### config.mk
export PLATFORM = ihp-sg13g2
export DESIGN_NAME = fp_align_pipe
export DESIGN_NICKNAME = d
export VERILOG_FILES = /design/src/rtl/fp_align_pipe_pkg.sv /design/src/rtl/fp_sticky_shifter.sv /design/src/rtl/fp_align_pipe.sv
export SDC_FILE = /design/constraint.sdc
export NUM_CORES = 1
export LEC_CHECK = 0
export BUFFER_PORTS_ARGS = -buffer_cell sg13g2_buf_2
export CORE_MARGIN = 25
export CORE_UTILIZATION = 36
export DETAILED_ROUTE_END_ITERATION = 7
export PLACE_DENSITY = 0.63
export SLEW_MARGIN = 20
export SYNTH_ARGS = -nofsm -noshare
export SYNTH_HDL_FRONTEND = slang
export SYNTH_SLANG_ARGS = --single-unit
### constraint.sdc
create_clock -name clk -period 4.75 [get_ports clk]
set_input_delay 0.475 -clock clk [delete_from_list [all_inputs] [get_ports clk]]
set_output_delay 0.475 -clock clk [all_outputs]
set_load 0.03 [all_outputs]
### src/rtl/fp_align_pipe_pkg.sv
// Shared definitions for the FP operand-alignment pipeline.
//   - Default field widths for single precision (E8/M23) with 3 GRS bits.
//   - Helpers for the aligned mantissa width and the exponent bias.
//   - Operand-select enum used by the magnitude compare stage.
package fp_align_pipe_pkg;

   localparam int unsigned E_WIDTH_DEF = 8;
   localparam int unsigned M_WIDTH_DEF = 23;
   localparam int unsigned GRS_DEF     = 3;

   // Aligned mantissa width: hidden bit + stored mantissa + GRS bits.
   function automatic int unsigned aligned_width(input int unsigned m_width,
                                                 input int unsigned grs);
      return m_width + 1 + grs;
   endfunction

   function automatic int unsigned exp_bias(input int unsigned e_width);
      return (1 << (e_width - 1)) - 1;
   endfunction

   typedef enum logic {
      SEL_A = 1'b0,
      SEL_B = 1'b1
   } big_sel_e;

endpackage

### src/rtl/fp_sticky_shifter.sv
// Combinational right shifter with sticky collection.
// Ports:
//   data_i  [W-1:0]     value to shift
//   amt_i   [SH_W-1:0]  right-shift amount (unsigned)
//   data_o  [W-1:0]     shifted value; OR of every bit shifted out lands in bit 0
module fp_sticky_shifter #(
   parameter int unsigned W    = 27,
   parameter int unsigned SH_W = 8
) (
   input  logic [W-1:0]    data_i,
   input  logic [SH_W-1:0] amt_i,
   output logic [W-1:0]    data_o
);

   logic [W-1:0] lost_mask;
   logic         sticky;

   always_comb begin
      data_o    = '0;
      lost_mask = '0;
      sticky    = 1'b0;
      if (32'(amt_i) >= W) begin
         // Everything is shifted out; only the sticky survives.
         data_o = {{(W-1){1'b0}}, |data_i};
      end else begin
         lost_mask = ~({W{1'b1}} << amt_i);
         sticky    = |(data_i & lost_mask);
         data_o    = (data_i >> amt_i) | {{(W-1){1'b0}}, sticky};
      end
   end

endmodule

### src/rtl/fp_align_pipe.sv
// Two-stage operand-alignment pipeline for the FP add/sub datapath.
// Stage 1 orders the operands by magnitude and registers the big/small
// mantissas (hidden bit restored), the exponent difference, the effective
// operation and the result sign. Stage 2 aligns the small mantissa with a
// sticky-collecting right shift and registers the outputs.
// Ports:
//   clk, rst                       clock, synchronous active-high reset
//   in_valid/in_ready              input handshake
//   sign_a/exp_a/man_a             operand A fields
//   sign_b/exp_b/man_b             operand B fields
//   sub_op                         1 = A-B, 0 = A+B
//   out_valid/out_ready            output handshake
//   out_sign, out_exp              result sign and larger effective exponent
//   out_man_big, out_man_sml       aligned mantissas {hidden, man, GRS}
//   out_eff_sub                    adder must subtract
module fp_align_pipe
   import fp_align_pipe_pkg::*;
#(
   parameter  int unsigned E_WIDTH = E_WIDTH_DEF,
   parameter  int unsigned M_WIDTH = M_WIDTH_DEF,
   parameter  int unsigned GRS     = GRS_DEF,
   localparam int unsigned MW      = aligned_width(M_WIDTH, GRS)
) (
   input  logic               clk,
   input  logic               rst,
   input  logic               in_valid,
   output logic               in_ready,
   input  logic               sign_a,
   input  logic [E_WIDTH-1:0] exp_a,
   input  logic [M_WIDTH-1:0] man_a,
   input  logic               sign_b,
   input  logic [E_WIDTH-1:0] exp_b,
   input  logic [M_WIDTH-1:0] man_b,
   input  logic               sub_op,
   output logic               out_valid,
   input  logic               out_ready,
   output logic               out_sign,
   output logic [E_WIDTH-1:0] out_exp,
   output logic [MW-1:0]      out_man_big,
   output logic [MW-1:0]      out_man_sml,
   output logic               out_eff_sub
);

   // Stage-1 registers
   logic               s1_valid_q;
   logic               s1_sign_q,   s1_sign_d;
   logic               s1_eff_q,    s1_eff_d;
   logic [E_WIDTH-1:0] s1_exp_q,    s1_exp_d;
   logic [E_WIDTH-1:0] s1_diff_q,   s1_diff_d;
   logic [MW-1:0]      s1_big_q,    s1_big_d;
   logic [MW-1:0]      s1_sml_q,    s1_sml_d;

   // Stage-2 (output) registers
   logic               s2_valid_q;
   logic               s2_sign_q;
   logic               s2_eff_q;
   logic [E_WIDTH-1:0] s2_exp_q;
   logic [MW-1:0]      s2_big_q;
   logic [MW-1:0]      s2_sml_q;

   logic               s1_adv;
   logic [MW-1:0]      sml_aligned;

   // Stage-1 compare signals
   logic               hid_a, hid_b;
   logic [E_WIDTH-1:0] eexp_a, eexp_b;
   logic [M_WIDTH:0]   sig_a, sig_b;
   logic               eff_sign_b;
   big_sel_e           sel;

   assign s1_adv   = !s2_valid_q || out_ready;
   assign in_ready = !s1_valid_q || s1_adv;

   always_comb begin
      hid_a      = |exp_a;
      hid_b      = |exp_b;
      eexp_a     = hid_a ? exp_a : E_WIDTH'(1);
      eexp_b     = hid_b ? exp_b : E_WIDTH'(1);
      sig_a      = {hid_a, man_a};
      sig_b      = {hid_b, man_b};
      eff_sign_b = sign_b ^ sub_op;
      s1_eff_d   = sign_a ^ eff_sign_b;

      // Tie-break on the significand including the hidden bit so that a
      // denormal never outranks a normal sharing effective exponent 1.
      if ((eexp_a > eexp_b) || ((eexp_a == eexp_b) && (sig_a >= sig_b)))
         sel = SEL_A;
      else
         sel = SEL_B;

      if (sel == SEL_A) begin
         s1_sign_d = sign_a;
         s1_exp_d  = eexp_a;
         s1_diff_d = eexp_a - eexp_b;
         s1_big_d  = {sig_a, {GRS{1'b0}}};
         s1_sml_d  = {sig_b, {GRS{1'b0}}};
      end else begin
         s1_sign_d = eff_sign_b;
         s1_exp_d  = eexp_b;
         s1_diff_d = eexp_b - eexp_a;
         s1_big_d  = {sig_b, {GRS{1'b0}}};
         s1_sml_d  = {sig_a, {GRS{1'b0}}};
      end

      // Exact cancellation yields +0.
      if (s1_eff_d && (eexp_a == eexp_b) && (sig_a == sig_b))
         s1_sign_d = 1'b0;
   end

   always_ff @(posedge clk) begin
      if (rst) begin
         s1_valid_q <= 1'b0;
         s1_sign_q  <= 1'b0;
         s1_eff_q   <= 1'b0;
         s1_exp_q   <= '0;
         s1_diff_q  <= '0;
         s1_big_q   <= '0;
         s1_sml_q   <= '0;
      end else if (in_ready) begin
         s1_valid_q <= in_valid;
         if (in_valid) begin
            s1_sign_q <= s1_sign_d;
            s1_eff_q  <= s1_eff_d;
            s1_exp_q  <= s1_exp_d;
            s1_diff_q <= s1_diff_d;
            s1_big_q  <= s1_big_d;
            s1_sml_q  <= s1_sml_d;
         end
      end
   end

   fp_sticky_shifter #(
      .W    (MW),
      .SH_W (E_WIDTH)
   ) u_shift (
      .data_i (s1_sml_q),
      .amt_i  (s1_diff_q),
      .data_o (sml_aligned)
   );

   always_ff @(posedge clk) begin
      if (rst) begin
         s2_valid_q <= 1'b0;
         s2_sign_q  <= 1'b0;
         s2_eff_q   <= 1'b0;
         s2_exp_q   <= '0;
         s2_big_q   <= '0;
         s2_sml_q   <= '0;
      end else if (s1_adv) begin
         s2_valid_q <= s1_valid_q;
         if (s1_valid_q) begin
            s2_sign_q <= s1_sign_q;
            s2_eff_q  <= s1_eff_q;
            s2_exp_q  <= s1_exp_q;
            s2_big_q  <= s1_big_q;
            s2_sml_q  <= sml_aligned;
         end
      end
   end

   assign out_valid   = s2_valid_q;
   assign out_sign    = s2_sign_q;
   assign out_eff_sub = s2_eff_q;
   assign out_exp     = s2_exp_q;
   assign out_man_big = s2_big_q;
   assign out_man_sml = s2_sml_q;

endmodule
### ihp-sg13g2_excerpts/config.mk
# Excerpt of ihp-sg13g2/config.mk
# A value set with ?= is a default, which the design's own settings replace.
export DONT_USE_CELLS += \
sg13g2_lgcp_1 \
sg13g2_sighold \
sg13g2_slgcp_1 \
sg13g2_dfrbp_2
export IO_PLACER_V ?= Metal2
export IO_PLACER_H ?= Metal3
export MIN_ROUTING_LAYER    ?= Metal2
export MAX_ROUTING_LAYER    ?= Metal5
### ihp-sg13g2_excerpts/tech.lef
# Excerpt of ihp-sg13g2/lef/sg13g2_tech.lef
LAYER Metal2
  TYPE ROUTING ;
  DIRECTION VERTICAL ;
  PITCH 0.48 ;
  WIDTH 0.20 ;
END Metal2
LAYER Metal3
  TYPE ROUTING ;
  DIRECTION HORIZONTAL ;
  PITCH 0.42 ;
  WIDTH 0.20 ;
END Metal3
LAYER Metal4
  TYPE ROUTING ;
  DIRECTION VERTICAL ;
  PITCH 0.48 ;
  WIDTH 0.20 ;
END Metal4
LAYER Metal5
  TYPE ROUTING ;
  DIRECTION HORIZONTAL ;
  PITCH 0.42 ;
  WIDTH 0.20 ;
END Metal5
# Excerpt of ihp-sg13g2/lef/sg13g2_stdcell.lef
SITE CoreSite
  CLASS CORE ;
  SIZE 0.48 BY 3.78 ;
END CoreSite
### ihp-sg13g2_excerpts/setRC.tcl
# Excerpt of ihp-sg13g2/setRC.tcl
# kohm/um and pF/um, for estimates until the routed wires are extracted.
set_layer_rc -layer Metal2 -resistance 2.53519E-03 -capacitance 1.69121E-04
set_layer_rc -layer Metal3 -resistance 1.54329E-03 -capacitance 1.82832E-04
set_layer_rc -layer Metal4 -resistance 6.31424E-04 -capacitance 1.66454E-04
set_layer_rc -layer Metal5 -resistance 6.84051E-04 -capacitance 8.57431E-05
set_wire_rc -signal -resistance 2.07259E-03 -capacitance 1.73072E-04
set_wire_rc -clock -resistance 2.48603E-03 -capacitance 1.44812E-04
### ihp-sg13g2_excerpts/cells.lib
/* Excerpt of the cell library that the flow read, with its values unchanged. Cells: for some kinds
   of gate, the type with the most total area after synthesis of run 1. Some cells of the worst
   setup path after layout of run 1 are included. Some of that path's arcs have their delay table,
   with only the index points near the path's slews and loads. Where several tables fit an arc's
   edges, the slowest sets its delay; tables that set no delay on this path are left out. The other
   tables are samples, cut to their first index points. Other cells, attributes and tables are
   omitted. */
/* ihp-sg13g2/lib/sg13g2_stdcell_typ_1p20V_25C.lib */
library (sg13g2_stdcell_typ_1p20V_25C) {
  delay_model : table_lookup;
  capacitive_load_unit (1,pf);
  leakage_power_unit : "1pW";
  time_unit : "1ns";
  voltage_unit : "1V";
  nom_temperature : 25;
  nom_voltage : 1.2;
  operating_conditions (sg13g2_stdcell_typ_1p20V_25C) {
    process : 1;
    temperature : 25;
    voltage : 1.2;
  }
  lu_table_template (TIMING_DELAY_7x7ds1) {
    variable_1 : input_net_transition;
    variable_2 : total_output_net_capacitance;
  }
  power_lut_template (passive_POWER_7x1ds1) {
    variable_1 : input_transition_time;
  }
  cell (sg13g2_buf_2) {
    area : 9.072;
    pin (X) {
      direction : "output";
      function : "A";
      timing () {
        related_pin : "A";
        timing_sense : positive_unate;
        timing_type : combinational;
        cell_rise (TIMING_DELAY_7x7ds1) {
          index_1 ("0.0186, 0.0966");
          index_2 ("0.001, 0.0468");
          values ( \
            "0.0560683, 0.126202", \
            "0.0935084, 0.164723" \
          );
        }
      }
    }
    pin (A) {
      direction : "input";
      capacitance : 0.00261926;
      rise_capacitance : 0.002663;
      fall_capacitance : 0.00257552;
    }
  }
  cell (sg13g2_dfrbpq_1) {
    area : 48.9888;
    cell_leakage_power : 510.516;
    pin (Q) {
      direction : "output";
      function : "IQ";
    }
    pin (CLK) {
      direction : "input";
      capacitance : 0.00276968;
      rise_capacitance : 0.00296935;
      fall_capacitance : 0.00253673;
      internal_power () {
        rise_power (passive_POWER_7x1ds1) {
          index_1 ("0.0186, 0.0966, 0.174");
          values ( \
            "0.0110468, 0.0106605, 0.0106869" \
          );
        }
      }
    }
    pin (D) {
      direction : "input";
      capacitance : 0.00141962;
      rise_capacitance : 0.00140953;
      fall_capacitance : 0.00142972;
    }
    pin (RESET_B) {
      direction : "input";
      capacitance : 0.00508666;
      rise_capacitance : 0.00509659;
      fall_capacitance : 0.00507838;
    }
    ff (IQ,IQN) {
      clear : "RESET_B'";
      clocked_on : "CLK";
      next_state : "D";
    }
  }
  cell (sg13g2_mux2_1) {
    area : 18.144;
    cell_leakage_power : 246.339;
    pin (X) {
      direction : "output";
      function : "(!S*A0)+(S*A1)";
      timing () {
        related_pin : "S";
        timing_sense : negative_unate;
        timing_type : combinational;
        when : "(A0 * !A1)";
        cell_fall (TIMING_DELAY_7x7ds1) {
          index_1 ("0.174, 0.3294, 0.6408");
          index_2 ("0.001, 0.0234");
          values ( \
            "0.193266, 0.259153", \
            "0.223782, 0.289763", \
            "0.268417, 0.334422" \
          );
        }
      }
    }
    pin (A0) {
      direction : "input";
      capacitance : 0.00278055;
      rise_capacitance : 0.00282301;
      fall_capacitance : 0.00273808;
    }
    pin (A1) {
      direction : "input";
      capacitance : 0.00288461;
      rise_capacitance : 0.0029269;
      fall_capacitance : 0.00284232;
    }
    pin (S) {
      direction : "input";
      capacitance : 0.00505031;
      rise_capacitance : 0.00509659;
      fall_capacitance : 0.00500403;
    }
  }
  cell (sg13g2_nand2_1) {
    area : 7.2576;
    cell_leakage_power : 81.2456;
    pin (Y) {
      direction : "output";
      function : "!(A*B)";
    }
    pin (A) {
      direction : "input";
      capacitance : 0.00288593;
      rise_capacitance : 0.00292764;
      fall_capacitance : 0.00284422;
    }
    pin (B) {
      direction : "input";
      capacitance : 0.00297812;
      rise_capacitance : 0.00309603;
      fall_capacitance : 0.0028602;
    }
  }
  cell (sg13g2_nand4_1) {
    area : 10.8864;
    pin (Y) {
      direction : "output";
      function : "!(A*B*C*D)";
      timing () {
        related_pin : "A";
        timing_sense : negative_unate;
        timing_type : combinational;
        cell_fall (TIMING_DELAY_7x7ds1) {
          index_1 ("0.0966, 0.174, 0.3294");
          index_2 ("0.001, 0.0234");
          values ( \
            "0.0832838, 0.269501", \
            "0.101703, 0.302745", \
            "0.128065, 0.362824" \
          );
        }
      }
    }
    pin (A) {
      direction : "input";
      capacitance : 0.00287103;
      rise_capacitance : 0.00290247;
      fall_capacitance : 0.00283958;
    }
    pin (B) {
      direction : "input";
      capacitance : 0.00301034;
      rise_capacitance : 0.00310698;
      fall_capacitance : 0.00291369;
    }
    pin (C) {
      direction : "input";
      capacitance : 0.00302907;
      rise_capacitance : 0.00313842;
      fall_capacitance : 0.00291972;
    }
    pin (D) {
      direction : "input";
      capacitance : 0.00299934;
      rise_capacitance : 0.00312127;
      fall_capacitance : 0.00287742;
    }
  }
  cell (sg13g2_nor2_1) {
    area : 7.2576;
    cell_leakage_power : 82.9235;
    pin (Y) {
      direction : "output";
      function : "!(A+B)";
    }
    pin (A) {
      direction : "input";
      capacitance : 0.00304068;
      rise_capacitance : 0.00301218;
      fall_capacitance : 0.00306918;
    }
    pin (B) {
      direction : "input";
      capacitance : 0.00291906;
      rise_capacitance : 0.00299277;
      fall_capacitance : 0.00284534;
    }
  }
  cell (sg13g2_nor3_2) {
    area : 16.3296;
    pin (Y) {
      direction : "output";
      function : "!(A+B+C)";
      timing () {
        related_pin : "C";
        timing_sense : negative_unate;
        timing_type : combinational;
        cell_fall (TIMING_DELAY_7x7ds1) {
          index_1 ("0.0186, 0.0966, 0.174");
          index_2 ("0.001, 0.0468");
          values ( \
            "0.0219158, 0.0750388", \
            "0.0433905, 0.121461", \
            "0.0543906, 0.156197" \
          );
        }
      }
    }
    pin (A) {
      direction : "input";
      capacitance : 0.00575969;
      rise_capacitance : 0.00569391;
      fall_capacitance : 0.00582547;
    }
    pin (B) {
      direction : "input";
      capacitance : 0.0057518;
      rise_capacitance : 0.00575015;
      fall_capacitance : 0.00575344;
    }
    pin (C) {
      direction : "input";
      capacitance : 0.00557185;
      rise_capacitance : 0.00574315;
      fall_capacitance : 0.00540054;
    }
  }
  cell (sg13g2_or2_1) {
    area : 9.072;
    pin (X) {
      direction : "output";
      function : "(A+B)";
      timing () {
        related_pin : "A";
        timing_sense : positive_unate;
        timing_type : combinational;
        cell_fall (TIMING_DELAY_7x7ds1) {
          index_1 ("0.0186, 0.0966");
          index_2 ("0.0234, 0.039");
          values ( \
            "0.157376, 0.193404", \
            "0.187558, 0.223618" \
          );
        }
      }
    }
    pin (A) {
      direction : "input";
      capacitance : 0.00246875;
      rise_capacitance : 0.0024593;
      fall_capacitance : 0.00247819;
    }
    pin (B) {
      direction : "input";
      capacitance : 0.00229712;
      rise_capacitance : 0.00234896;
      fall_capacitance : 0.00224527;
    }
  }
}
* After elaboration in Yosys (flattened, before gate mapping)
Index checks and enable logic that the tools add are counted. W data, S select, Z words.
Word-level totals: register bits after elaboration 138, latch bits 0, RAM bits 0, ROM bits 0, input port bits 69, output and inout bits 66, word-level logic and storage cells 50, memories kept 0
Cells by class: add/subtract/negate cells 2, multipliers 0, divide/modulo/power cells 0, $lt $le $gt $ge 3, equal/unequal tests 2, shift-type cells 2, multiplexer cells 9, bitwise logic cells 5, reduce and logical (&&, ||, !) cells 14
Operators with widths (count):
- $mux W27 | 3
- $reduce_or A27 Y1 | 2
- $mux W8 | 4
- $and A27 B27 Y27 | 1
- $not A27 Y27 | 1
- $or A27 B1 Y27 | 1
- $shl A27 B8 Y27 const A | 1
- $shr A27 B8 Y27 | 1
- $eq A24 B24 Y1 | 1
- $ge A24 B24 Y1 | 1
- $reduce_or A8 Y1 | 2
- $sub A8 B8 Y8 | 2
- $eq A8 B8 Y1 | 1
- $ge A8 B5 Y1 const B | 1
- $gt A8 B8 Y1 | 1
- $reduce_and A2 Y1 | 2
- $logic_and A1 B1 Y1 | 3
- $logic_or A1 B1 Y1 | 3
- $logic_not A1 Y1 | 2
- $mux W1 | 2
- $xor A1 B1 Y1 | 2

* Depth between registers and ports, before layout
Gate-level depths: netlist of run 1.
word-level depth 7, mapped depth 15, depth with buffers taken out 10

* Cells and area by module
Synthesis of run 1 repeated with hierarchy kept, for this count alone.
Unflattened totals: cell total of the unflattened synthesis 1187, area total of the unflattened synthesis 17310.8 um^2
By module, submodules not included:
- fp_align_pipe | instances 1, cells an instance 890, area each 13482.7 um^2, sequential area each 6319.6 um^2
- fp_sticky_shifter | instances 1, cells an instance 297, area each 3828.1 um^2, sequential area each 0.0 um^2

* Least setup slack after synthesis of run 1
No wires, ideal clock.
path kind in2reg, start point input exp_a[1], end point register s1_diff_q[5], library setup time 0.124 ns, data arrival time 2.143 ns, required time 4.626 ns, slack 2.482 ns, cell stages on the path 13, path buffers 3, path through buf_4 nor4_2 a21oi_1 a221oi_1 nor4_1 or4_1 or2_1 buf_4 nor2_2 buf_8 mux2_1 mux2_2 a21oi_2
On the way: longest elaborated chain between the ends 6
Ends and longest elaborated chain:
- start: declaration | line fp_align_pipe.sv:29 | input logic [E_WIDTH-1:0] exp_a,
- parallel branches: the longest is 5 deep, another holds $ge A24 B24 Y1
- $mux W8 * | line fp_align_pipe.sv:91 | if (sel == SEL_A) begin
- end signal: assignment | line fp_align_pipe.sv:125 | s1_diff_q <= s1_diff_d;
- end: declaration | line fp_align_pipe.sv:49 | logic [E_WIDTH-1:0] s1_diff_q, s1_diff_d;
Every way passes the cells marked *. A chain may end at the register's enable or synchronous reset.

* Worst setup path in the final report of run 1
start point input exp_b[2], end point register s1_sml_q[22]
On the way: longest elaborated chain between the ends 6
Ends and longest elaborated chain:
- start: declaration | line fp_align_pipe.sv:32 | input logic [E_WIDTH-1:0] exp_b,
- parallel branches: the longest is 4 deep, another holds $ge A24 B24 Y1
- $logic_or A1 B1 Y1 * | line fp_align_pipe.sv:86 | if ((eexp_a > eexp_b) || ((eexp_a == eexp_b) && (sig_a >= sig_b)))
- $mux W27 * | line fp_align_pipe.sv:91
- end signal: assignment | line fp_align_pipe.sv:127 | s1_sml_q <= s1_sml_d;
- end: declaration | line fp_align_pipe.sv:51 | logic [MW-1:0] s1_sml_q, s1_sml_d;
Marked as above.

* Use of the excerpt's cells after synthesis of run 1
Instances and area:
- dfrbpq_1 | count 129, area of all instances 6319.6 um^2
- mux2_1 | count 90, area of all instances 1633.0 um^2
- nor2_1 | count 178, area of all instances 1291.9 um^2
- nand2_1 | count 146, area of all instances 1059.6 um^2
- nor3_2 | count 34, area of all instances 555.2 um^2
- nand4_1 | count 13, area of all instances 141.5 um^2
- or2_1 | count 12, area of all instances 108.9 um^2
- buf_2 | count 10, area of all instances 90.7 um^2
- types not in the excerpt (30) | count 569, area of all instances 5574.4 um^2
- total | count 1181, area of all instances 16774.7 um^2

* Slew, load and delay along the final worst setup path of run 1
With extracted wires. A load is pins plus wire; the timer also models wire resistance, so a delay can differ from the table's value at that load.
Launch: path kind in2reg, arrival at the input port 0.4750 ns
Arc by arc:
- buf_2 | pins A to X, edges rise to rise, wire delay to the input 0.0001 ns, slew at the input 0.0001 ns, fanout 2, output load 0.0081 pF, cell delay 0.0580 ns, output arrival 0.5330 ns
- buf_1 | pins A to X, edges rise to rise, wire delay to the input 0.0001 ns, slew at the input 0.0270 ns, fanout 8, output load 0.0339 pF, cell delay 0.1479 ns, output arrival 0.6810 ns
- xnor2_1 | pins A to Y, edges rise to rise, wire delay to the input 0.0006 ns, slew at the input 0.1435 ns, fanout 3, output load 0.0168 pF, cell delay 0.1930 ns, output arrival 0.8745 ns
- nand4_1 | pins A to Y, edges rise to fall, wire delay to the input 0.0002 ns, slew at the input 0.1692 ns, fanout 5, output load 0.0206 pF, cell delay 0.2752 ns, output arrival 1.1500 ns
- a221oi_1 | pins C1 to Y, edges fall to rise, wire delay to the input 0.0002 ns, slew at the input 0.2642 ns, fanout 4, output load 0.0158 pF, cell delay 0.2596 ns, output arrival 1.4098 ns
- nor4_1 | pins A to Y, edges rise to fall, wire delay to the input 0.0001 ns, slew at the input 0.2583 ns, fanout 1, output load 0.0036 pF, cell delay 0.1129 ns, output arrival 1.5228 ns
- or4_1 | pins A to X, edges fall to fall, wire delay to the input 0.0000 ns, slew at the input 0.0754 ns, fanout 2, output load 0.0072 pF, cell delay 0.2295 ns, output arrival 1.7523 ns
- or2_1 | pins A to X, edges fall to fall, wire delay to the input 0.0001 ns, slew at the input 0.0536 ns, fanout 4, output load 0.0238 pF, cell delay 0.1713 ns, output arrival 1.9237 ns
- nor2_2 | pins A to Y, edges fall to rise, wire delay to the input 0.0007 ns, slew at the input 0.0865 ns, fanout 4, output load 0.0137 pF, cell delay 0.1011 ns, output arrival 2.0255 ns
- buf_1 | pins A to X, edges rise to rise, wire delay to the input 0.0002 ns, slew at the input 0.0779 ns, fanout 7, output load 0.0462 pF, cell delay 0.2042 ns, output arrival 2.2299 ns
- buf_1 | pins A to X, edges rise to rise, wire delay to the input 0.0010 ns, slew at the input 0.1929 ns, fanout 8, output load 0.0495 pF, cell delay 0.2470 ns, output arrival 2.4779 ns
- buf_1 | pins A to X, edges rise to rise, wire delay to the input 0.0010 ns, slew at the input 0.2067 ns, fanout 8, output load 0.0482 pF, cell delay 0.2463 ns, output arrival 2.7252 ns
- mux2_1 | pins S to X, edges rise to fall, wire delay to the input 0.0006 ns, slew at the input 0.2015 ns, fanout 1, output load 0.0058 pF, cell delay 0.2126 ns, output arrival 2.9384 ns
- nor2_1 | pins B to Y, edges fall to rise, wire delay to the input 0.0001 ns, slew at the input 0.0421 ns, fanout 1, output load 0.0082 pF, cell delay 0.0863 ns, output arrival 3.0248 ns
- nor3_2 | pins C to Y, edges rise to fall, wire delay to the input 0.0001 ns, slew at the input 0.0921 ns, fanout 1, output load 0.0019 pF, cell delay 0.0436 ns, output arrival 3.0685 ns
End of the path: data arrival time 3.0685 ns, required time 4.9955 ns, slack 1.9270 ns

==> results of run 1 <==
## cells by family after synthesis
family,Yosys count
AND/OR/NAND/NOR,563
XOR/XNOR,20
flip-flops,129
AO/OA/AOI/OAI,236
other,2
buffers and inverters,140
multiplexers,91
## synthesized netlist by cell type (4+ instances only)
library cell  count  area [sq um]
nor2_1          178          1290
inv_1            36           196
o21ai_1          82           744
nor3_2           34           555
nand3_1          33           299
buf_4             7           102
or2_1            12           109
a221oi_1         12           174
buf_2            10          90.7
xor2_1            6          87.1
nand2b_1         51           463
buf_16            4           181
mux2_1           90          1630
a21oi_1          95           862
and2_1           11          99.8
nor4_1           10           109
nand2_1         146          1060
nand4_1          13           142
dfrbpq_1        129          6320
nand3b_1          5          63.5
a21o_1           11           140
nor3_1           44           399
xnor2_1          14           203
buf_1            76           552
a22oi_1          34           369
buf_8             7           165
and3_1            5          63.5
nor2b_1          11          99.8
## layout by cell type (no fill, tap or decap), types with 37 or more instances in the layout
| cell type | instances |
|---|---|
| nor2_1 | 178 |
| buf_2 | 131 |
| nor3_1 | 44 |
| o21ai_1 | 82 |
| nand2b_1 | 51 |
| nand2_1 | 146 |
| tiehi | 129 |
| a21oi_1 | 95 |
| mux2_1 | 90 |
| dfrbpq_1 | 129 |
| buf_1 | 103 |
| inv_1 | 37 |
## stage by stage
step / cells / utilization [%]
floorplan: 1311 / -
finish: 1491 / 44.1
detailed placement: 1441 / 40.8
global placement: 1441 / 40.8
CTS: 1491 / 44.1
global route: 1491 / 44.1
## layout make-up
class                           instances  area, sq um  area share [%]
Clock buffer                           49         1500            7.49
Clock inverter                          1         5.44          0.0271
Inverter                               36          196           0.976
Sequential cell                       129         6320            31.5
Multi-Input combinational cell        910         9160            45.6
Timing Repair Buffer                  234         1940            9.64
Tie cell                              132          958            4.77
## worst max-delay path, stage by stage
cell and delay (ns):
buf_2 0.06, buf_1 0.15, xnor2_1 0.19, nand4_1 0.28, a221oi_1 0.26, nor4_1 0.11, or4_1 0.23, or2_1 0.17
nor2_2 0.10, buf_1 0.20, buf_1 0.25, buf_1 0.25, mux2_1 0.21, nor2_1 0.09, nor3_2 0.04
## power groups by stage
stage / clock (mW) / sequential [mW] / combinational [mW]
2_1_floorplan: 0 / 1.60 / 0.426
3_3_place_gp: 0 / 1.61 / 0.554
3_5_place_dp: 0 / 1.61 / 0.559
4_1_cts: 1.43 / 1.60 / 0.561
5_1_grt: 1.49 / 1.60 / 0.623
6_report: 1.41 / 1.60 / 0.566
## worst max-delay path by stage
stage                   from      endpoint  slack [ns]
finish              exp_b[2]  s1_sml_q[22]        1.93
global route        exp_b[2]  s1_sml_q[22]        1.75
detailed placement  exp_b[2]  s1_sml_q[22]        1.58
floorplan           exp_a[1]  s1_diff_q[5]        2.48
CTS                 exp_b[2]  s1_sml_q[22]        1.96
global placement    exp_b[2]  s1_sml_q[22]        1.70
## state kept, by name, indices dropped and copies added (netlist names)
register,count
out_eff_sub,1
out_exp,8
out_man_big,24
out_man_sml,27
out_sign,1
out_valid,1
s1_big_q,24
s1_diff_q,8
s1_eff_q,1
s1_exp_q,8
s1_sign_q,1
s1_sml_q,24
s1_valid_q,1
## layer usage
layer / part of all wire, % / vias up / routed length [um]
Metal1: - / 4623 / -
Metal2: 50 / 4003 / 20000
Metal5: 0 / - / 0
Metal3: 48 / 162 / 19400
Metal4: 2.6 / 0 / 1060
==> summary.md, run 1 <==
| Metric | Value |
|---|---|
| R2R Path Start | s1_diff_q[0] |
| Metal2 usage | 17.1% |
| Vias per inst | 5.89 |
| Die W | ~270 um |
| Final setup margin | 1.93 ns |
| Total power | 3.58 mW |
| Nets | approximately 1600 |
| Tap cell count | 0 |
| CTS tree | built |
| # H-tree levels | 5 |
| Fillers | 2869 |
| Peak Freq | 354 MHz |
| Power Internal | roughly 2.8 mW |
| GPL Wtd Cong | 0.537 |
| Dpl cell area | roughly 0.019 sq mm |
| Hold Startpoint | s1_big_q[9] |
| Global routing usage on Metal3 | between 10% and 20% |
| Actual slew at the worst max-slew pin | 0.464 ns |
| Slack of the worst reg-to-reg path | 2.91 ns |
| Synth-to-Final Area Change | 19.7% |
| Logic pwr share | 15.8% |
| WP data required | 5.00 ns |
| Main combinational cell family by area after synthesis | simple AND/OR/NAND/NOR gates |
| Switching power total | 795 uW |
| Synth Instances | 1181 |
| Largest net degree at the start of global routing | 17 |
| Sink Count | 129 |
| Netlist cell types | 38 |
| Initial antenna violation count | 0 |
| Die Area | between 0.07 and 0.08 sq mm |
| Hold buffers post-CTS | 0 |
| Sequential Power Share | 44.6% |
| DRT iter0 DRCs | 465 |
| CP Launch Type | input port |
| Final Cell Area | 0.0201 sq mm |
| TNS Setup | 0 ns |
| Post-synthesis area per instance | 14.2 sq um |
| HPWL Detailed | about 33 mm |
| Main synth FF type | dfrbpq_1 |
| Final hold vios | 0 |
| Min-delay worst type | reg2reg |
| Post-synthesis simple-gate area fraction | 29.2% |
| GRT overflow | 0 |
| RSZ-0062 raised after global routing | no |
| Final period util | 59.4% |
| Xor and xnor area share after synthesis | between 1.5 and 2% |
| Final Slew Violations | 0 |
| Final min period | 2.82 ns |
| Maximum VDD drop | 3.73 mV |
| Status | complete, but fails checks |
| Hold Path Sink | out_man_big[9] |
| Pleak | approximately 1700 nW |
| Core Rows | 56 |
| Clock buffer depth | 3 |
| Clock insertion delay at the later pin of the skew report | 0.37 ns |
| WHS Path Cells | 2 |
| Vias in the first global route | between 9000 and 10000 |
| Synthesized flop and latch total | 129 |
| Mapped cell area | 0.0168 sq mm |
| Slew Limit Headroom | between 80% and 90% |
| End of the worst register-to-register path | out_man_sml[1] |
| DR pass1 iterations | 5 |
| Die H | around 270 um |
| GRT Resource Usage Total | 7.49% |
| Yosys warns | 1 |
| CTS buffer count | between 40 and 50 |
| Critical Path Sink Type | flop |
| GR Util Metal4 | 0.172% |
| First-pass GRT wire length | 61.3 mm |
| # Post-CTS Setup Buffers | 0 |
| Io pins | 135 |
| Total core area | between 0.04 and 0.05 sq mm |
| Setup-failing EPs final | 0 |
| Seq/Total Area, Yosys | 37.7% |
| Most used routing layer | Metal2 |
| Violated checks | max-fanout violations |
| Inserted Diodes | 0 |
| Via Count | 8788 |
| Starting density of the core | 36.9% |
| Clock skew | 0.0121 ns |
| Remaining antenna violation count | 0 |
| Pwr dens | 178 mW/mm^2 |
| DP Worst Slack | 1.58 ns |
| Reg2reg path depth | 11 |
| CP Max Fanout | 8 |
| Max-fanout violation count | 1 |
| DRC viols | 0 |
| Worst hold slack | 0.292 ns |
| WP data arrival | 3.07 ns |
| Mux contribution to synthesized area | a little under 10% |
| Sw Share | between 20% and 30% |
| Avg WL per Cell | 27.1 um |
| Fraction of layout cells with a size suffix above 1 | 14.8% |
| CP Class | in2reg |
| # Max-Cap Violations | 0 |
| Total wire length | about 40 mm |
| Complex-gate fraction of the synthesized area | 13.8% |
| Clk network pwr share | 39.5% |
| CTS Root Cell | buf_8 |
| Clock Pin Slew Worst Setup and Hold Paths | 0.02 ns |
| Port buffer count | 131 |
| CTS resizes | 0 |
No activity file was read; power rests on OpenSTA's default activity.
==> inputs of run 2 (changes only) <==
- clock period: 4.75 -> 2.67 ns (I/O delays scaled with it)
==> summary.md, run 2 (synthesis results as in run 1) <==
| Metric | Value |
|---|---|
| Pwr dens | 316 mW/mm^2 (+77%) |
| # Max-Cap Violations | 0 (unchanged) |
| Vias in the first global route | 9093 (-0.63%) |
| CP Launch Type | input port |
| CP Max Fanout | 8 (unchanged) |
| Dpl cell area | 0.0187 sq mm (+0.47%) |
| Clock skew | 0.0243 ns (+0.0122 ns) |
| Max-fanout violation count | 1 (unchanged) |
| Slew Limit Headroom | 83.7% (+2.2 points) |
| Min-delay worst type | in2reg |
| Total core area | 0.0455 sq mm (unchanged) |
| WP data required | 2.90 ns (-2.10 ns) |
| Worst hold slack | 0.0611 ns (-0.231 ns) |
| Cells after DPL | 1450 (+0.62%) |
| CTS Root Cell | buf_8 |
| Clk network pwr share | 39.5% (about the same) |
| Clock buffer depth | 3 (unchanged) |
| CP Class | in2reg |
| Final period util | 78.7% |
| HPWL Detailed | 32.4 mm (-1.3%) |
| # H-tree levels | 5 (unchanged) |
| Starting density of the core | 36.9% (unchanged) |
| Avg WL per Cell | 26.7 um (-1.6%) |
| WHS Path Cells | 2 (unchanged) |
| Total wire length | 40.1 mm (-0.97%) |
| Synth-to-Final Area Change | 20.2% |
| Die Area | 0.0707 sq mm (unchanged) |
| Hold Startpoint | rst |
| Actual slew at the worst max-slew pin | 0.409 ns (-0.0550 ns) |
| Io pins | 135 (unchanged) |
| Clock Pin Slew Worst Setup and Hold Paths | 0.03 ns (about the same) |
| TNS Setup | 0 ns (unchanged) |
| Finished Layout Cells | 1500 (+0.60%) |
| End of the critical path | s1_sml_q[17] |
| Die H | 266 um (unchanged) |
| Sequential Power Share | 44.6% (about the same) |
| Final Cell Area | 0.0202 sq mm (+0.43%) |
| Utilization after layout | 44.3% (+0.19 points) |
| DR pass1 iterations | 4 (-1) |
| Final hold vios | 0 (unchanged) |
| Pleak | 1670 nW (-0.41%) |
| DRT iter0 DRCs | 524 (+13%) |
| Final min period | 2.10 ns |
| CTS buffer count | 49 (unchanged) |
| Critical Path Source | man_b[19] |
| Sw Share | 22.1% (-0.099 points) |
| Tap cell count | 0 (unchanged) |
| Peak Freq | 476 MHz |
| GRT overflow | 0 (unchanged) |
| Status | complete, but fails checks |
| First-pass GRT wire length | 60.9 mm (-0.75%) |
| WP data arrival | 2.33 ns (-0.74 ns) |
| CTS resizes | 0 (unchanged) |
| Inserted Diodes | 0 (unchanged) |
| Final Slew Violations | 0 (unchanged) |
| Vias per inst | 5.91 (+0.20%) |
| Critical Path Sink Type | flop |
| Total power | 6.37 mW (+78%) |
| GRT Resource Usage Total | 7.41% (-0.085 points) |
| Power Internal | 4.96 mW (+78%) |
| Largest net degree at the start of global routing | 17 (unchanged) |
| Remaining antenna violation count | 0 (unchanged) |
| RSZ-0062 raised after global routing | no |
| End of the worst register-to-register path | out_man_sml[3] |
| R2R Path Start | s1_diff_q[1] |
| Slack of the worst reg-to-reg path | 0.87 ns (-2.04 ns) |
| Via Count | 8859 (+0.81%) |
| DRC viols | 0 (unchanged) |
| Logic pwr share | 16.0% (+0.2 points) |
| Hold buffers post-CTS | 0 (unchanged) |
| Port buffer count | 131 (unchanged) |
| Switching power total | 1.41 mW (+77%) |
| CTS tree | built |
| Fraction of layout cells with a size suffix above 1 | 14.9% (+0.18 points) |
| Maximum VDD drop | 4.36 mV (+17%) |
| # Post-CTS Setup Buffers | 0 (unchanged) |
| Die W | 266 um (unchanged) |
| Most frequent cells in the layout | nor2_1 (178), nand2_1 (146), buf_2 (134) |
| Sink Count | 129 (unchanged) |
| Nets | 1570 (+0.58%) |
| Core Rows | 56 (unchanged) |
| DP Worst Slack | 0.181 ns (-1.40 ns) |
| Most common cell after layout, fill and taps aside | nor2_1 |
| Final setup margin | 0.568 ns (-1.36 ns) |
| Setup-failing EPs final | 0 (unchanged) |
| Violated checks | max-fanout violations |
| Reg2reg path depth | 11 (unchanged) |
| Initial antenna violation count | 0 (unchanged) |
| Clock insertion delay at the later pin of the skew report | 0.38 ns (about the same) |
| GPL Wtd Cong | 0.539 (+0.30%) |
| Max FFs per register | 27 (unchanged) |
-- run 2: worst max-delay path, cell delays in order --
cell and delay, ns:
buf_2 0.08, xnor2_1 0.10, nand4_1 0.21, nor4_1 0.37, nand4_1 0.28, a21oi_1 0.18
nor3_2 0.10, nor2_2 0.11, buf_8 0.11, buf_1 0.19, mux2_1 0.21, nor2_1 0.08
nor3_2 0.04
-- run 2: final cells by class --
type | instances | area (sq um)
sequential | 129 | 6320
clock buffer | 49 | 1500
multi-input combinational | 910 | 9160
timing repair buffer | 243 | 2020
clock inverter | 1 | 5.44
fill | 2850 | 25400
tie | 132 | 958
inverter | 36 | 196
-- run 2: worst min-delay path by stage --
stage / slack (ns) / to
floorplan: 0.27 / s1_exp_q[0]
global placement: 0.28 / out_man_big[23]
detailed placement: 0.29 / out_man_big[19]
CTS: 0.05 / s1_diff_q[5]
global route: 0.005 / s1_diff_q[5]
finish: 0.06 / s1_diff_q[5]
-- run 2: power groups by stage --
stage	logic, mW	registers, mW	clock network [mW]
floorplan	0.757	2.85	0
global placement	0.998	2.86	0
detailed placement	1.00	2.86	0
CTS	1.01	2.84	2.53
global route	1.12	2.85	2.64
finish	1.02	2.84	2.51
-- run 2: metal layers --
metal,wire [um],vias to the layer above,track usage (%)
Metal1,-,4633,-
Metal4,1060,2,0.0370
Metal2,19900,4033,17.4
Metal5,14,-,0
Metal3,19100,191,12.6
==> inputs of run 3 (changes only) <==
- PLACE_DENSITY: 0.63 -> 0.65
- clock period: 2.67 -> 1.7 ns (I/O delays scaled with it)
==> summary.md, run 3 (synthesis results as in run 1) <==
| Metric | Value |
|---|---|
| Critical Path Sink Type | flop |
| Vias per inst | 5.71 (-3.4%) |
| Clock buffer depth | 3 (unchanged) |
| Actual slew at the worst max-slew pin | 0.337 ns (-0.0718 ns) |
| Dpl cell area | 0.0200 sq mm (+7.2%) |
| Cells after DPL | 1594 (+9.9%) |
| Inserted Diodes | 0 (unchanged) |
| Largest net degree at the start of global routing | 17 (unchanged) |
| Violated checks | max-fanout violations |
| Power Internal | 7.95 mW (+60%) |
| DP Worst Slack | -0.456 ns (-0.638 ns) |
| Critical Path Most Common Cell | buf_8 |
| Sw Share | 22.2% (+0.054 points) |
| Final hold vios | 0 (unchanged) |
| Slew Limit Headroom | 86.6% (+2.9 points) |
| Routed wl Metal3 | 19.2 mm (+0.47%) |
| Status | complete, but fails checks |
| Metal2 usage | 18.5% (+1.0 points) |
| Utilization after layout | 48.2% (+3.9 points) |
| Largest stage delay, worst path | 0.23 ns (-0.14 ns) |
| Die H | 266 um (unchanged) |
| DRT iter0 DRCs | 486 (-7.3%) |
| Tap cell count | 0 (unchanged) |
| Final setup margin | 0.0292 ns (-0.538 ns) |
| Die W | 266 um (unchanged) |
| Starting density of the core | 36.9% (unchanged) |
| RSZ-0062 raised after global routing | yes |
| CTS tree | built |
| Port buffer count | 131 (unchanged) |
| First-pass GRT wire length | 62.7 mm (+3.0%) |
| DR pass1 iterations | 5 (+1) |
| CP Class | in2reg |
| # Max-Cap Violations | 0 (unchanged) |
| Max-fanout violation count | 1 (unchanged) |
| Logic pwr share | 17.9% (+1.9 points) |
| Wl on Metal2 | 21.7 mm (+8.7%) |
| Clock insertion delay at the later pin of the skew report | 0.37 ns (about the same) |
| # H-tree levels | 5 (unchanged) |
| Most common cell after layout, fill and taps aside | buf_1 |
| Io pins | 135 (unchanged) |
| GPL Wtd Cong | 0.528 (-2.0%) |
| Min-delay worst type | in2reg |
| DRC viols | 0 (unchanged) |
| Initial antenna violation count | 0 (unchanged) |
| Slowest cell on crit path | or4_1 |
| Via Count | 9446 (+6.6%) |
| Sink Count | 129 (unchanged) |
| Most used routing layer | Metal2 |
| Synth-to-Final Area Change | 30.8% |
| GRT overflow | 0 (unchanged) |
| Peak Freq | 599 MHz |
| WP data required | 1.94 ns (-0.96 ns) |
| Switching power total | 2.26 mW (+61%) |
| CP Launch Type | input port |
| Setup-failing EPs final | 0 (unchanged) |
| Global routing usage on Metal3 | 12.6% (-0.024 points) |
| CP Max Fanout | 8 (unchanged) |
| Total wire length | 42.0 mm (+4.8%) |
| Clock Pin Slew Worst Setup and Hold Paths | 0.02 ns (about the same) |
| CTS buffer count | 49 (unchanged) |
| Finished Layout Cells | 1655 (+10%) |
| Die Area | 0.0707 sq mm (unchanged) |
| TNS Setup | 0 ns (unchanged) |
| Worst hold slack | 0.0371 ns (-0.0241 ns) |
| Most frequent cells in the layout | buf_1 (221), buf_2 (152), nand2_1 (146) |
| Avg WL per Cell | 25.4 um (-5.0%) |
| Final period util | 98.3% |
| Total power | 10.2 mW (+60%) |
| Core Rows | 56 (unchanged) |
| GRT Resource Usage Total | 7.62% (+0.21 points) |
| Total core area | 0.0455 sq mm (unchanged) |
| Vias in the first global route | 9524 (+4.7%) |
| Cell chain of the critical path | buf_2, buf_8, xnor2_1, nand4_1, a221oi_1, buf_2, nor4_1, or4_1, or2_1, nor2_2, buf_8, buf_8, mux2_1, nor2_2, nor3_2 |
| Remaining antenna violation count | 0 (unchanged) |
| Nets | 1725 (+9.9%) |
| Final Cell Area | 0.0219 sq mm (+8.8%) |
| WP data arrival | 1.91 ns (-0.42 ns) |
| Final Slew Violations | 0 (unchanged) |
| Maximum VDD drop | 8.79 mV (+100%) |
| Final min period | 1.67 ns |
| Clock skew | 0.0143 ns (-0.00997 ns) |
| HPWL Detailed | 34.2 mm (+5.6%) |
| GR Util Metal4 | 0% (-0.037 points) |
| Routed wl Metal4 | 1.17 mm (+10%) |
| Pwr dens | 465 mW/mm^2 (+47%) |
| Clk network pwr share | 38.4% (-1.1 points) |
| CTS Root Cell | buf_8 |
| Pleak | 1590 nW (-5.0%) |
| Max FFs per register | 27 (unchanged) |
| Fraction of layout cells with a size suffix above 1 | 19.5% (+4.5 points) |
| Sequential Power Share | 43.7% (-0.9 points) |
[run 3: timing repair]
action,in CTS,in global routing
gates resized for setup,2,48
hold buffers,1,0
setup endpoints to repair,47,61
pin swaps,3,21
hold endpoints to repair,1,0
setup buffers,3,7
cloned,0,0
[run 3: worst paths after layout]
path | endpoint | cells past startpoint | slack, ns | start
worst max-delay path | s1_sml_q[19] | 15 | 0.03 | exp_b[5]
worst min-delay path | s1_sml_q[18] | 2 | 0.04 | rst
worst max register to register | out_man_sml[3] | 11 | 0.11 | s1_diff_q[1]
worst min register to register | out_man_big[13] | 2 | 0.29 | s1_big_q[13]
[run 3: cell type report]
cell class | instances | area (sq um)
tie cells | 132 | 958
clock buffers | 49 | 1500
multi-input cells | 910 | 9390
clock inverters | 1 | 5.44
fillers | 2758 | 23600
inverters | 36 | 198
repair buffers | 398 | 3560
flip-flops and latches | 129 | 6320
[run 3: critical path, delay by kind of cell]
family / cells / cell delay (ns)
mux: 1 / 0.18
compound gates: 1 / 0.12
xor+xnor: 1 / 0.11
buf+inv: 5 / 0.51
simple gates: 7 / 0.81
[run 3: metal layers]
metal / part of all wire, % / vias to the layer above
Metal1: - / 4944
Metal4: 2.8 / 5
Metal5: 0.057 / -
Metal2: 52 / 4256
Metal3: 46 / 241
[run 3: power groups by stage]
stage	clock network [mW]	logic (mW)	registers [mW]
4_1_cts	3.96	1.75	4.47
3_5_place_dp	0	1.73	4.50
6_report	3.92	1.83	4.47
5_1_grt	4.12	1.99	4.48
2_1_floorplan	0	1.22	4.48
3_3_place_gp	0	1.71	4.49
